==> src/rtl/idma_desc64_pkg.sv <==
// Shared types for the desc64 descriptor path (fetch assembler and reshaper).
//   descriptor_t : 256-bit in-memory descriptor, little-endian beat order
//                  (length in [31:0], flags in [63:32], next, src_addr, dest_addr)
//   fetch_state_e: fetch assembler FSM states
//   Flag*        : bit positions inside descriptor_t.flags
package idma_desc64_pkg;

  localparam int unsigned DescBits = 256;

  typedef struct packed {
    logic [63:0] dest_addr;
    logic [63:0] src_addr;
    logic [63:0] next;
    logic [31:0] flags;
    logic [31:0] length;
  } descriptor_t;

  typedef enum logic [1:0] {
    ST_IDLE  = 2'd0,
    ST_REQ   = 2'd1,
    ST_BEATS = 2'd2,
    ST_OUT   = 2'd3
  } fetch_state_e;

  // Flag field layout, decoded by the reshaper.
  localparam int unsigned FlagIrqBit       = 0;
  localparam int unsigned FlagBurstLsb     = 1;
  localparam int unsigned FlagBurstWidth   = 2;
  localparam int unsigned FlagCacheLsb     = 3;
  localparam int unsigned FlagCacheWidth   = 4;
  localparam int unsigned FlagProtLsb      = 7;
  localparam int unsigned FlagProtWidth    = 3;
  localparam int unsigned FlagQosLsb       = 10;
  localparam int unsigned FlagQosWidth     = 4;
  localparam int unsigned FlagSerializeBit = 14;

endpackage

==> src/rtl/idma_desc64_fetch_assembler.sv <==
// Fetches one 256-bit descriptor with a single read burst and hands it to the
// reshaper over valid/ready. One descriptor in flight; failed fetches are
// dropped and reported with a one-cycle error pulse.
// Ports:
//   clk_i, rst_i                      clock, synchronous active-high reset
//   desc_addr_*                       descriptor address from the frontend queue
//   ar_addr_o/ar_len_o/ar_valid_o/ar_ready_i   read burst request
//   r_data_i/r_resp_i/r_last_i/r_valid_i/r_ready_o  read data beats
//   descriptor_o/descriptor_valid_o/descriptor_ready_i  assembled descriptor
//   err_valid_o/err_addr_o            fetch-error pulse with failing address
//   busy_o                            FSM not in IDLE
module idma_desc64_fetch_assembler
  import idma_desc64_pkg::*;
#(
  parameter int unsigned AddrWidth = 64,
  parameter int unsigned DataWidth = 64
) (
  input  logic                 clk_i,
  input  logic                 rst_i,
  input  logic [AddrWidth-1:0] desc_addr_i,
  input  logic                 desc_addr_valid_i,
  output logic                 desc_addr_ready_o,
  output logic [AddrWidth-1:0] ar_addr_o,
  output logic [7:0]           ar_len_o,
  output logic                 ar_valid_o,
  input  logic                 ar_ready_i,
  input  logic [DataWidth-1:0] r_data_i,
  input  logic [1:0]           r_resp_i,
  input  logic                 r_last_i,
  input  logic                 r_valid_i,
  output logic                 r_ready_o,
  output descriptor_t          descriptor_o,
  output logic                 descriptor_valid_o,
  input  logic                 descriptor_ready_i,
  output logic                 err_valid_o,
  output logic [AddrWidth-1:0] err_addr_o,
  output logic                 busy_o
);

  localparam int unsigned NumBeats = DescBits / DataWidth;
  localparam int unsigned CntW     = $clog2(NumBeats + 1);

  fetch_state_e                       r_state;
  logic [CntW-1:0]                    r_cnt;
  logic                               r_err;
  logic [NumBeats-1:0][DataWidth-1:0] r_beats;

  logic w_overrun;
  logic w_err_now;
  logic w_unused_resp;

  // Only the error bit of the response matters here.
  assign w_unused_resp = r_resp_i[0];

  // Beat arriving after the descriptor is already full.
  assign w_overrun = (r_cnt == CntW'(NumBeats));
  // Error state including the beat currently on the bus.
  assign w_err_now = r_err | r_resp_i[1] | w_overrun;

  assign ar_len_o     = 8'(NumBeats - 1);
  assign descriptor_o = descriptor_t'(r_beats);

  // Fetch FSM with registered handshake outputs.
  always_ff @(posedge clk_i) begin
    if (rst_i) begin
      r_state            <= ST_IDLE;
      r_cnt              <= '0;
      r_err              <= 1'b0;
      r_beats            <= '0;
      desc_addr_ready_o  <= 1'b1;
      ar_addr_o          <= '0;
      ar_valid_o         <= 1'b0;
      r_ready_o          <= 1'b0;
      descriptor_valid_o <= 1'b0;
      err_valid_o        <= 1'b0;
      err_addr_o         <= '0;
      busy_o             <= 1'b0;
    end else begin
      err_valid_o <= 1'b0;
      unique case (r_state)
        ST_IDLE: begin
          if (desc_addr_valid_i) begin
            ar_addr_o         <= desc_addr_i;
            r_cnt             <= '0;
            r_err             <= 1'b0;
            desc_addr_ready_o <= 1'b0;
            ar_valid_o        <= 1'b1;
            busy_o            <= 1'b1;
            r_state           <= ST_REQ;
          end
        end
        ST_REQ: begin
          if (ar_ready_i) begin
            ar_valid_o <= 1'b0;
            r_ready_o  <= 1'b1;
            r_state    <= ST_BEATS;
          end
        end
        ST_BEATS: begin
          if (r_valid_i) begin
            // Pack in arrival order; overrun beats are drained but not stored.
            if (!w_overrun) begin
              for (int unsigned b = 0; b < NumBeats; b++) begin
                if (r_cnt == CntW'(b)) r_beats[b] <= r_data_i;
              end
              r_cnt <= r_cnt + CntW'(1);
            end
            r_err <= w_err_now;
            if (r_last_i) begin
              r_ready_o <= 1'b0;
              if (!w_err_now && (r_cnt == CntW'(NumBeats - 1))) begin
                descriptor_valid_o <= 1'b1;
                r_state            <= ST_OUT;
              end else begin
                err_valid_o       <= 1'b1;
                err_addr_o        <= ar_addr_o;
                desc_addr_ready_o <= 1'b1;
                busy_o            <= 1'b0;
                r_state           <= ST_IDLE;
              end
            end
          end
        end
        ST_OUT: begin
          if (descriptor_ready_i) begin
            descriptor_valid_o <= 1'b0;
            desc_addr_ready_o  <= 1'b1;
            busy_o             <= 1'b0;
            r_state            <= ST_IDLE;
          end
        end
        default: r_state <= ST_IDLE;
      endcase
    end
  end

endmodule

==> config.mk <==
export PLATFORM = ihp-sg13g2
export DESIGN_NAME = idma_desc64_fetch_assembler
export DESIGN_NICKNAME = d
export VERILOG_FILES = /design/src/rtl/idma_desc64_pkg.sv /design/src/rtl/idma_desc64_fetch_assembler.sv
export SDC_FILE = /design/constraint.sdc
export NUM_CORES = 1
export LEC_CHECK = 0
export BUFFER_PORTS_ARGS = -buffer_cell sg13g2_buf_2
export CAP_MARGIN = 10
export CORE_MARGIN = 22
export CORE_UTILIZATION = 45
export DETAILED_ROUTE_END_ITERATION = 8
export PLACE_DENSITY = 0.78
export RECOVER_POWER = 25
export SYNTH_ARGS = -nofsm -noshare
export SYNTH_HDL_FRONTEND = slang
export SYNTH_SLANG_ARGS = --single-unit
==> constraint.sdc <==
create_clock -name clk_i -period 1.35 [get_ports clk_i]
set_input_delay 0.135 -clock clk_i [delete_from_list [all_inputs] [get_ports clk_i]]
set_output_delay 0.135 -clock clk_i [all_outputs]
set_load 0.02 [all_outputs]
* Word level (Yosys, flattened, before mapping)
Cells that the tools add are included.
** Word-level totals
- Flip-flop bits (word level) :: 396
- Bits in latches :: 0
- Bits in writable memories :: 0
- Memory bits (read-only) :: 0
- Bits of input ports :: 137
- Output and inout bits :: 398
- Memories :: 0
** Cells by class
- Add/sub/neg operators :: 1
- Multipliers :: 0
- Div/mod/pow operators :: 0
- $lt $le $gt $ge :: 0
- Equality and inequality tests :: 15
- Shifts and indexed selects :: 0
- Muxes and demuxes :: 36
- Bitwise gates (word level) :: 7
- Reduce and logical (&&, ||, !) cells :: 23
** Operator list (count)
- $reduce_and 4->1 :: 7
- $mux 1 :: 19
- $ne 2x2->1 const B :: 8
- $mux 2 :: 6
- $reduce_and 5->1 :: 2
- $mux 3 :: 3
- $pmux 1 s2 :: 4
- $pmux 2 s4 :: 1
- $reduce_bool 2->1 :: 4
- $eq 3x2->1 const B :: 2
- $pmux 1 s3 :: 2
- $pmux 3 s2 :: 1
- $reduce_and 3->1 :: 2
- $reduce_and 6->1 :: 1
- $not 1->1 :: 5
- $eq 2x2->1 const B :: 2
- $reduce_or 4->1 :: 1
- $add 3x1->3 const B :: 1
- $eq 3x1->1 const B :: 1
- $eq 3x3->1 const B :: 1
- $logic_not 3->1 :: 1
- $reduce_bool 3->1 :: 1
- $eq 2x1->1 const B :: 1
- $logic_not 2->1 :: 1
- 4 further kinds :: 5

* Depth between registers and ports, before layout
Gate-level depths: netlist of the first run.
- Word-level depth :: 8
- Gate-level depth with buffers :: 9
- Gate-level depth less buffers :: 4

* Worst setup path after synthesis of the first run
Ideal clock, no wire load.
- Path kind :: flip-flop to flip-flop
- Start :: reg r_state[1]
- End :: reg err_addr_o[0]
- Library setup time :: 122 ps
- Arrival time :: 926 ps
- Data required time :: 1228 ps
- Setup slack :: 302 ps
- Stages on the path, launching flop included :: 8
- Period minus slack after synthesis :: 1048 ps
- Cells stage by stage :: dfrbpq_1 buf_8 nand3_1 nor2_2 nor2b_2 buf_16 buf_16 mux2_1
** Between the ends
- Word-level cells in the longest chain between the ends :: 2
** Ends and longest elaborated chain
- start, declared :: line idma_desc64_fetch_assembler.sv:43 : fetch_state_e r_state;
- start signal, assigned :: line idma_desc64_fetch_assembler.sv:66 : r_state <= ST_IDLE;
- start signal, assigned :: line idma_desc64_fetch_assembler.sv:89 : r_state <= ST_REQ;
- start signal, assigned :: line idma_desc64_fetch_assembler.sv:96 : r_state <= ST_BEATS;
- $eq 2x2->1 :: line idma_desc64_fetch_assembler.sv:80 : unique case (r_state)
- $reduce_and 4->1 (no line)
- end signal, assigned :: line idma_desc64_fetch_assembler.sv:116 : err_addr_o <= ar_addr_o;
- end, declared :: line idma_desc64_fetch_assembler.sv:36 : output logic [AddrWidth-1:0] err_addr_o,
No other way between the ends.
A chain may end at the register's enable or synchronous reset.

* Worst setup path after layout of the first run
- Start :: reg r_state[1]
- End :: reg r_beats (netlist bit descriptor_o[107])
** Between the ends
- Word-level cells in the longest chain between the ends :: 2
** Ends and longest elaborated chain
- $eq 2x2->1 :: line idma_desc64_fetch_assembler.sv:80
- $reduce_and 4->1 (no line)
- end signal, assigned by index :: line idma_desc64_fetch_assembler.sv:104 : if (r_cnt == CntW'(b)) r_beats[b] <= r_data_i;
- end, declared :: line idma_desc64_fetch_assembler.sv:46 : logic [NumBeats-1:0][DataWidth-1:0] r_beats;
No other way between the ends.

==> flow_metrics.env, run 1 <==
export IMPL_cts_root_buf="buf_8"
export IMPL_combPwrFrac_pct=5.6
export IMPL_synthDominantCellAreaShare_pct=60.3
export IMPL_taps=0
export IMPL_vias=16336
export IMPL_cp_slowest_cell="or3_2"
export IMPL_worstPathCellList="buf_2 > nand2b_2 > or3_2 > buf_2 > buf_4 > nand2_1 > a21oi_1"
export IMPL_cts_buffers=59
export IMPL_endpoint_kind="flip-flop"
export IMPL_synth_area_top_cells="dfrbpq_1 (60%), nand2_1 (15%), a21oi_1 (9.3%), nor2b_1 (3.7%), mux2_1 (3.4%)"
export IMPL_cpMostUsedCell="buf_2"
export IMPL_max_freq_ghz=0.803
export IMPL_synth_main_ff_cell="dfrbpq_1"
export IMPL_switching_power_w=0.00447
export IMPL_grt_antenna_before_repair=0
export IMPL_p_int_w=0.0233
export IMPL_ant_nets=0
export IMPL_avgSynthCellArea_um2=18.2
export IMPL_cts_sinks=396
export IMPL_drive_above_1_share_pct=17.4
export IMPL_dr_first_iter_drc_count=1066
export IMPL_skew_ns=0.00938
export IMPL_yosysWarnings=1
export IMPL_setup_viol=0
export IMPL_pwr_share_seq_pct=58.5
export IMPL_cp_max_fo=8
export IMPL_hold_violations=0
export IMPL_antenna_cells=0
export IMPL_core_area_um2=70600
export IMPL_syn2layout_area_growth_pct=39.2
export IMPL_final_cell_mix="nand2_1 (644), tiehi (398), dfrbpq_1 (395), buf_2 (383), buf_1 (344)"
export IMPL_via_per_inst=5.45
export IMPL_grt_pass1_vias=16675
export IMPL_drv_fanout=0
export IMPL_grt_overflow=0
export IMPL_dpl_instance_area_um2=40100
export IMPL_initial_core_util_pct=45.5
export IMPL_r2r_start="r_state[1]"
export IMPL_fin_crit_ns=1.25
export IMPL_die_w_um=311
export IMPL_htreeDepth=3
export IMPL_hpwlAfterDp_um=69200
export IMPL_rsz0062_at_grt="no"
export IMPL_fin_nets=3131
export IMPL_slew_viol_final=0
export IMPL_worstHoldStart="descriptor_ready_i"
export IMPL_tritoncts="done"
export IMPL_yosys_area_top_type="dfrbpq_1"
export IMPL_synth_seq_cells=396
export IMPL_synth_cells=1769
export IMPL_startpoint="r_state[1]"
export IMPL_dieArea_um2=96900
export IMPL_wl_per_cell_um=30.1
export IMPL_p_leak_nw=1940
export IMPL_grt_pass1_wl_um=133000
export IMPL_ir_drop_v=0.0221
export IMPL_netlist_area_um2=32200
export IMPL_path_clk_slew_ns=0.03
export IMPL_p_per_area_nw_per_um2=620
export IMPL_insertion_delay_ns=0.34
export IMPL_worst_pin_slew_ns=0.243
export IMPL_cts_buffer_depth=3
export IMPL_seq_area_frac_synth_pct=60.3
export IMPL_cp_start_kind="flip-flop"
export IMPL_io_pins=535
export IMPL_finalWirelength_um=90400
export IMPL_maxCapViolations=0
export IMPL_synth_simple_area_share_pct=19.7
export IMPL_max_slew_margin_pct=90.3
export IMPL_final_common_cell="nand2_1"
export IMPL_fin_crit_sh_pct=92.3
export IMPL_placementRows=70
export IMPL_synth_comb_area_leader="simple AND/OR/NAND/NOR gates"
export IMPL_synth_xor_area_share_pct=0
export IMPL_required_ns=1.56
export IMPL_synth_compound_area_share_pct=9.54
export IMPL_min_path_type="in -> reg"
export IMPL_grt_max_degree=9
export IMPL_switching_share_pct=16.1
export IMPL_arrival_ns=1.46
export IMPL_fp_dieH_um=311
export IMPL_muxShareOfSynthArea_pct=3.69
export IMPL_first_pass_iters=5
export IMPL_hold_slack_ns=0.0515
export IMPL_p_clk_share_pct=35.9
export IMPL_track_usage_pct=11.9
export IMPL_gp_congestion=0.640
export IMPL_portBuffers=525
export IMPL_path_class="reg -> reg"
export IMPL_drc=0
export IMPL_synth_distinct_cells=35
export IMPL_status="completed"
export IMPL_stdcell_area_um2=44800
export IMPL_cpPeakStageDelay_ns=0.29
## metal layers
metal | routed length, µm | GRT usage (%) | vias up
Metal2 | 45900 | 29.6 | 7645
Metal3 | 39800 | 18.7 | 595
Metal4 | 4600 | 0.610 | 4
Metal1 | - | - | 8092
Metal5 | 47 | 0 | -
## power by group through the flow
stage,clock (W),sequential [W],combinational [W]
after floorplan,0,0.0164,0.000619
after global placement,0,0.0163,0.00121
after detailed placement,0,0.0164,0.00124
after CTS,0.0100,0.0162,0.00148
after global routing,0.0104,0.0162,0.00168
final,0.00997,0.0162,0.00155
## cells in the mapped netlist, drive strengths merged (4+ instances only)
library cell  instances
dfrbpq              396
a21oi               330
nor2b               133
inv                   5
nand3                 5
buf                 146
nand2               645
nor2                  7
nand2b                8
nor3                  4
mux2                 65
o21ai                 6
## logic make-up after synthesis
logic type,count (synthesis)
and+or+nand+nor,817
AOI/OAI and AO/OA,338
other,2
DFF,396
buffers and inverters,151
muxes,65
## worst max-delay path: cells and delay by family (launching register included)
| family | cells | cell delay, ns |
|---|---|---|
| AO/OA/AOI/OAI | 1 | 0.07 |
| buffers and inverters | 3 | 0.38 |
| flip-flops | 1 | 0.22 |
| AND/OR/NAND/NOR | 3 | 0.44 |
## registers in the layout, indices dropped and copies added (netlist names)
register and cells:
r_state 2, r_ready_o 1, busy_o 1, desc_addr_ready_o 1, r_err 1, descriptor_o 256, r_cnt 3, ar_valid_o 1
descriptor_valid_o 1, ar_addr_o 64, err_addr_o 64, err_valid_o 1
## cell type report
type / instances / area, µm²
Multi-Input combinational cell: 1220 / 10600
Clock buffer: 65 / 2750
Sequential cell: 396 / 19400
Clock inverter: 1 / 10.9
Inverter: 5 / 27.2
Tie cell: 404 / 2930
Timing Repair Buffer: 908 / 9060
Fill cell: 3433 / 25800
## worst paths after layout
| path | to | slack [ns] | cells after the start |
|---|---|---|---|
| setup / recovery | descriptor_o[107] | 0.10 | 7 |
| hold / removal | descriptor_valid_o | 0.05 | 3 |
| setup reg to reg | descriptor_o[107] | 0.10 | 7 |
| hold reg to reg | descriptor_o[146] | 0.29 | 2 |
## timing repair
item / 4_1_cts / 5_1_grt
resized for setup: 1 / 26
hold buffers: 129 / 0
setup endpoints to repair: 6 / 295
pin swaps: 1 / 3
hold endpoints to repair: 316 / 0
setup buffers: 1 / 6
## through the flow
| stage | setup WS [ns] | std cells | setup TNS [ns] | power [W] | util, % |
|---|---|---|---|---|---|
| final | 0.104 | 2999 | 0 | 0.0277 | 63.4 |
| after global routing | 0.00622 | 2999 | 0 | 0.0284 | 63.4 |
| after CTS | 0.0102 | 2993 | 0 | 0.0277 | 63.7 |
| after detailed placement | -0.00882 | 2797 | -0.0195 | 0.0176 | 56.8 |
| after global placement | 0.0765 | 2795 | 0 | 0.0176 | 56.8 |
| after floorplan | 0.302 | 2171 | 0 | 0.0170 | - |
(Power assumes the default switching activity.)
==> run 2, diff against run 1 <==
- CORE_UTILIZATION: 45 -> 40
- PLACE_DENSITY: 0.78 -> not set
==> run 2 against run 1 <==
Compared with the run above: clock power is 6% higher; utilization decreased by 8.5 points; count of clock-buffer cells in the layout is the same; sequential share of layout area is 1.2 points higher; global-route usage down 1.8 points; highest routed layer is now Metal4.
==> flow_metrics.env, run 2 (synthesis gave the netlist of run 1 again) <==
export IMPL_fin_crit_sh_pct=93.7
export IMPL_hpwlAfterDp_um=69400
export IMPL_largest_reg_flops=256
export IMPL_arrival_ns=1.41
export IMPL_path_clk_slew_ns=0.03
export IMPL_wl_metal3_um=40600
export IMPL_finalWirelength_um=85500
export IMPL_r2r_end="descriptor_o[16]"
export IMPL_portBuffers=525
export IMPL_cts_buffer_depth=3
export IMPL_routedLengthmetal2_um=43300
export IMPL_worst_pin_slew_ns=0.227
export IMPL_via_per_inst=5.17
export IMPL_grt_pass1_wl_um=124000
export IMPL_max_slew_margin_pct=91.0
export IMPL_endpoint_kind="flip-flop"
export IMPL_first_pass_iters=5
export IMPL_p_leak_nw=2490
export IMPL_reg2regPathDepth=7
export IMPL_r2r_start="r_state[0]"
export IMPL_required_ns=1.50
export IMPL_setup_viol=0
export IMPL_final_common_cell="nand2_1"
export IMPL_fin_crit_ns=1.26
export IMPL_taps=0
export IMPL_tritoncts="done"
export IMPL_dr_first_iter_drc_count=817
export IMPL_syn2layout_area_growth_pct=35.4
export IMPL_htreeDepth=3
export IMPL_path_class="reg -> reg"
export IMPL_fin_nets=3042
export IMPL_fin_setup_tns_ns=0
export IMPL_grt_pass1_vias=15830
export IMPL_dieArea_um2=107000
export IMPL_drive_above_1_share_pct=17.2
export IMPL_die_w_um=328
export IMPL_cp_start_kind="flip-flop"
export IMPL_max_freq_ghz=0.791
export IMPL_grt_antenna_before_repair=0
export IMPL_wl_metal4_um=1640
export IMPL_p_per_area_nw_per_um2=647
export IMPL_worstHoldStart="desc_addr_i[29]"
export IMPL_final_cell_mix="nand2_1 (643), tiehi (398), dfrbpq_1 (395), buf_2 (372), buf_1 (345)"
export IMPL_insertion_delay_ns=0.29
export IMPL_regArea_um2=19400
export IMPL_grt_overflow=0
export IMPL_cp_max_fo=8
export IMPL_vias=15057
export IMPL_multi_input_area_um2=10600
export IMPL_cts_root_buf="buf_16"
export IMPL_core_area_um2=79200
export IMPL_grt_max_degree=9
export IMPL_rsz0062_at_grt="no"
export IMPL_hold_slack_ns=0.0446
export IMPL_fp_dieH_um=328
export IMPL_initial_core_util_pct=40.6
export IMPL_cts_sinks=396
export IMPL_placementRows=74
export IMPL_slew_viol_final=0
export IMPL_maxCapViolations=0
export IMPL_fill_cells=4378
export IMPL_drc=0
export IMPL_startpoint="r_state[0]"
export IMPL_status="completed"
export IMPL_min_path_type="in -> reg"
export IMPL_regToRegSetupSlack_ns=0.09
export IMPL_ant_nets=0
export IMPL_gp_congestion=0.612
export IMPL_hold_violations=0
export IMPL_cts_buffers=59
export IMPL_wl_per_cell_um=29.4
export IMPL_antenna_cells=0
export IMPL_worstSetupEndpoint="descriptor_o[16]"
export IMPL_track_usage_pct=10.1
export IMPL_skew_ns=0.00764
export IMPL_drv_fanout=0
export IMPL_io_pins=535
export IMPL_ir_drop_v=0.0225
run 2: cell count changes in the layout (fill, tap and decap cells not counted), moves of 9 or more:
cell	change
buf_16	+9
dlygate4sd3_1	-70
buf_8	-17
buf_2	-11
run 2: stage by stage:
stage,util [%],total power [W],worst slack (ns),cells,instance area (µm²)
floorplan,-,0.0170,0.302,2171,35100
global placement,50.4,0.0176,0.0766,2780,39900
detailed placement,50.4,0.0176,-0.0615,2783,39900
CTS,55.3,0.0283,0.00637,2908,43800
global route,55.0,0.0288,0.00344,2910,43500
finish,55.0,0.0282,0.0854,2910,43500
run 2: final cells by class:
cell class	instances	area share, %
flip-flops and latches	396	44.6
multi-input cells	1220	24.3
repair buffers	819	17.5
clock buffers	65	6.77
tie cells	404	6.73
inverters	5	0.0667
clock inverters	1	0.0250
run 2: layer usage:
| metal | vias up | part of all wire [%] | track usage, % |
|---|---|---|---|
| Metal1 | 7920 | - | - |
| Metal3 | 245 | 47 | 17.3 |
| Metal5 | - | 0 | 0 |
| Metal4 | 0 | 1.9 | 0.151 |
| Metal2 | 6892 | 51 | 23.8 |
run 2: worst max-delay path: stages (launching register included):
cell and delay (ns):
dfrbpq_1 0.21, nand2b_1 0.18, nor4_2 0.19, buf_8 0.13
buf_2 0.11, buf_2 0.15, nand2_1 0.08, a21oi_1 0.08
run 2: timing repair:
item | 4_1_cts | 5_1_grt
endpoints found under the hold margin | 61 | 0
setup buffers | 0 | 2
gates resized for setup | 1 | 12
pin swaps | 0 | 1
endpoints found under the setup margin | 8 | 110
hold buffers | 59 | 0
run 2: worst min path at each step:
stage	end	slack [ns]	cells past startpoint
after floorplan	ar_addr_o[0]	0.24	2
after global placement	descriptor_o[95]	0.28	2
after detailed placement	descriptor_o[192]	0.29	2
after CTS	descriptor_o[143]	0.00005	3
after global routing	descriptor_o[79]	0.002	3
final	ar_addr_o[29]	0.04	3
run 2: power breakdown:
part           total [W]  internal, W  switching [W]
Clock             0.0106      0.00700        0.00357
Sequential        0.0162       0.0161      0.0000916
Combinational    0.00137     0.000545       0.000822
==> run 3, diff against run 2 <==
- BUFFER_PORTS_ARGS: -buffer_cell sg13g2_buf_2 -> not set
- DONT_BUFFER_PORTS: not set -> 1
==> run 3 against run 2 <==
Compared with the run above: count of clock-buffer cells in the layout stayed put; cell area decreased by 9.2%; sequential power is essentially flat; highest routed layer is now Metal5; register-to-register slack worse by 0.02 ns; combinational power decreased by 32%; die area stayed put; via count fell by 11%.
==> flow_metrics.env, run 3 (synthesis gave the netlist of run 1 again) <==
export IMPL_status="completed"
export IMPL_pwr_share_seq_pct=58.8
export IMPL_hpwlAfterDp_um=61700
export IMPL_fp_dieH_um=328
export IMPL_dr_first_iter_drc_count=741
export IMPL_finalWirelength_um=81000
export IMPL_drv_fanout=0
export IMPL_max_freq_ghz=0.781
export IMPL_skew_ns=0.00710
export IMPL_hold_violations=0
export IMPL_max_slew_margin_pct=75.1
export IMPL_ir_drop_v=0.0123
export IMPL_syn2layout_area_growth_pct=22.9
export IMPL_final_cell_mix="nand2_1 (644), tiehi (398), dfrbpq_1 (392), a21oi_1 (330), dlygate4sd3_1 (133)"
export IMPL_placementRows=74
export IMPL_multi_input_area_um2=10600
export IMPL_die_w_um=328
export IMPL_p_int_w=0.0236
export IMPL_stdcell_area_um2=39500
export IMPL_setup_viol=0
export IMPL_switching_share_pct=15.4
export IMPL_drc=0
export IMPL_p_per_area_nw_per_um2=705
export IMPL_required_ns=1.52
export IMPL_p_clk_share_pct=37.9
export IMPL_cp_slowest_cell="dlygate4sd3_1"
export IMPL_fin_nets=2506
export IMPL_dieArea_um2=107000
export IMPL_path_clk_slew_ns=0.03
export IMPL_ant_nets=0
export IMPL_critPathTopFamily="buffers and inverters"
export IMPL_cpPeakStageDelay_ns=0.38
export IMPL_antenna_cells=0
export IMPL_fin_crit_ns=1.28
export IMPL_grt_pass1_vias=13488
export IMPL_cts_buffers=59
export IMPL_grt_overflow=0
export IMPL_io_pins=535
export IMPL_cp_max_fo=8
export IMPL_maxCapViolations=0
export IMPL_wl_per_cell_um=34.1
export IMPL_grt_antenna_before_repair=0
export IMPL_track_usage_pct=9.59
export IMPL_fill_cells=4390
export IMPL_slew_viol_final=0
export IMPL_insertion_delay_ns=0.29
export IMPL_final_common_cell="nand2_1"
export IMPL_cts_root_buf="buf_16"
export IMPL_first_pass_iters=4
export IMPL_final_util_pct=49.9
export IMPL_total_power_w=0.0279
export IMPL_drive_above_1_share_pct=6.57
export IMPL_endpoint_kind="flip-flop"
export IMPL_via_per_inst=5.66
export IMPL_combPwrFrac_pct=3.3
export IMPL_cp_start_kind="flip-flop"
export IMPL_worst_pin_slew_ns=0.625
export IMPL_gp_congestion=0.613
export IMPL_switching_power_w=0.00431
export IMPL_path_class="reg -> reg"
export IMPL_cts_buffer_depth=3
export IMPL_worstPathCellList="nand2b_1 > nor2_2 > buf_2 > nand2_1 > a21oi_1 > dlygate4sd3_1"
export IMPL_grt_pass1_wl_um=116000
export IMPL_timing_critical_path_buf_inv=2
export IMPL_largest_reg_flops=256
export IMPL_initial_core_util_pct=40.6
export IMPL_cts_sinks=396
export IMPL_vias=13428
export IMPL_min_path_type="in -> reg"
export IMPL_portBuffers=0
export IMPL_grt_max_degree=460
export IMPL_htreeDepth=3
export IMPL_taps=0
export IMPL_dpl_instance_area_um2=34300
export IMPL_arrival_ns=1.45
export IMPL_core_area_um2=79200
export IMPL_fin_crit_sh_pct=94.8
export IMPL_regArea_um2=19400
export IMPL_tritoncts="done"
export IMPL_p_leak_nw=2720
run 3: worst paths after layout:
kind / start / endpoint / slack, ns / cells past startpoint
worst min-delay path: rst_i / ar_addr_o[53] / 0.02 / 1
worst min register to register: r_cnt[0] / r_cnt[0] / 0.36 / 2
worst max-delay path: r_state[1] / ar_addr_o[59] / 0.07 / 6
worst max register to register: r_state[1] / ar_addr_o[59] / 0.07 / 6
run 3: area by class of cell:
class / instances / area share (%)
flip-flops and latches: 396 / 49.1
multi-input cells: 1220 / 26.8
repair buffers: 283 / 9.12
clock buffers: 65 / 7.46
tie cells: 404 / 7.42
inverters: 5 / 0.0689
clock inverters: 1 / 0.0275
run 3: through the flow:
stage                     hold WS, ns  std cells   TNS [ns]  setup WS [ns]
after floorplan                 0.241       2171          0          0.302
after global placement          0.243       2171          0         0.0771
after detailed placement        0.246       2171          0         0.0299
after CTS                      0.0115       2370          0         0.0132
after global routing           0.0148       2374  -0.000695      -0.000695
final                          0.0171       2374          0         0.0704
run 3: power groups by stage:
stage                     registers, W  logic, W  clock network [W]
after global placement          0.0165  0.000553                  0
after detailed placement        0.0165  0.000568                  0
after floorplan                 0.0164  0.000619                  0
after global routing            0.0164   0.00103             0.0111
final                           0.0164  0.000926             0.0106
after CTS                       0.0164  0.000893             0.0107
run 3: per-layer routing:
layer,vias up,global-route usage (%),part of all wire (%),routed length [µm]
Metal5,-,0,0.033,27
Metal2,6295,22.7,50,40400
Metal1,6858,-,-,-
Metal4,5,0.254,2.8,2240
Metal3,270,16.1,47,38300
run 3: timing repair:
action | 4_1_cts | 5_1_grt
setup buffers | 0 | 4
hold endpoints to repair | 322 | 0
pin swaps | 0 | 2
endpoints found under the setup margin | 2 | 159
hold buffers | 133 | 0
gates resized for setup | 1 | 17
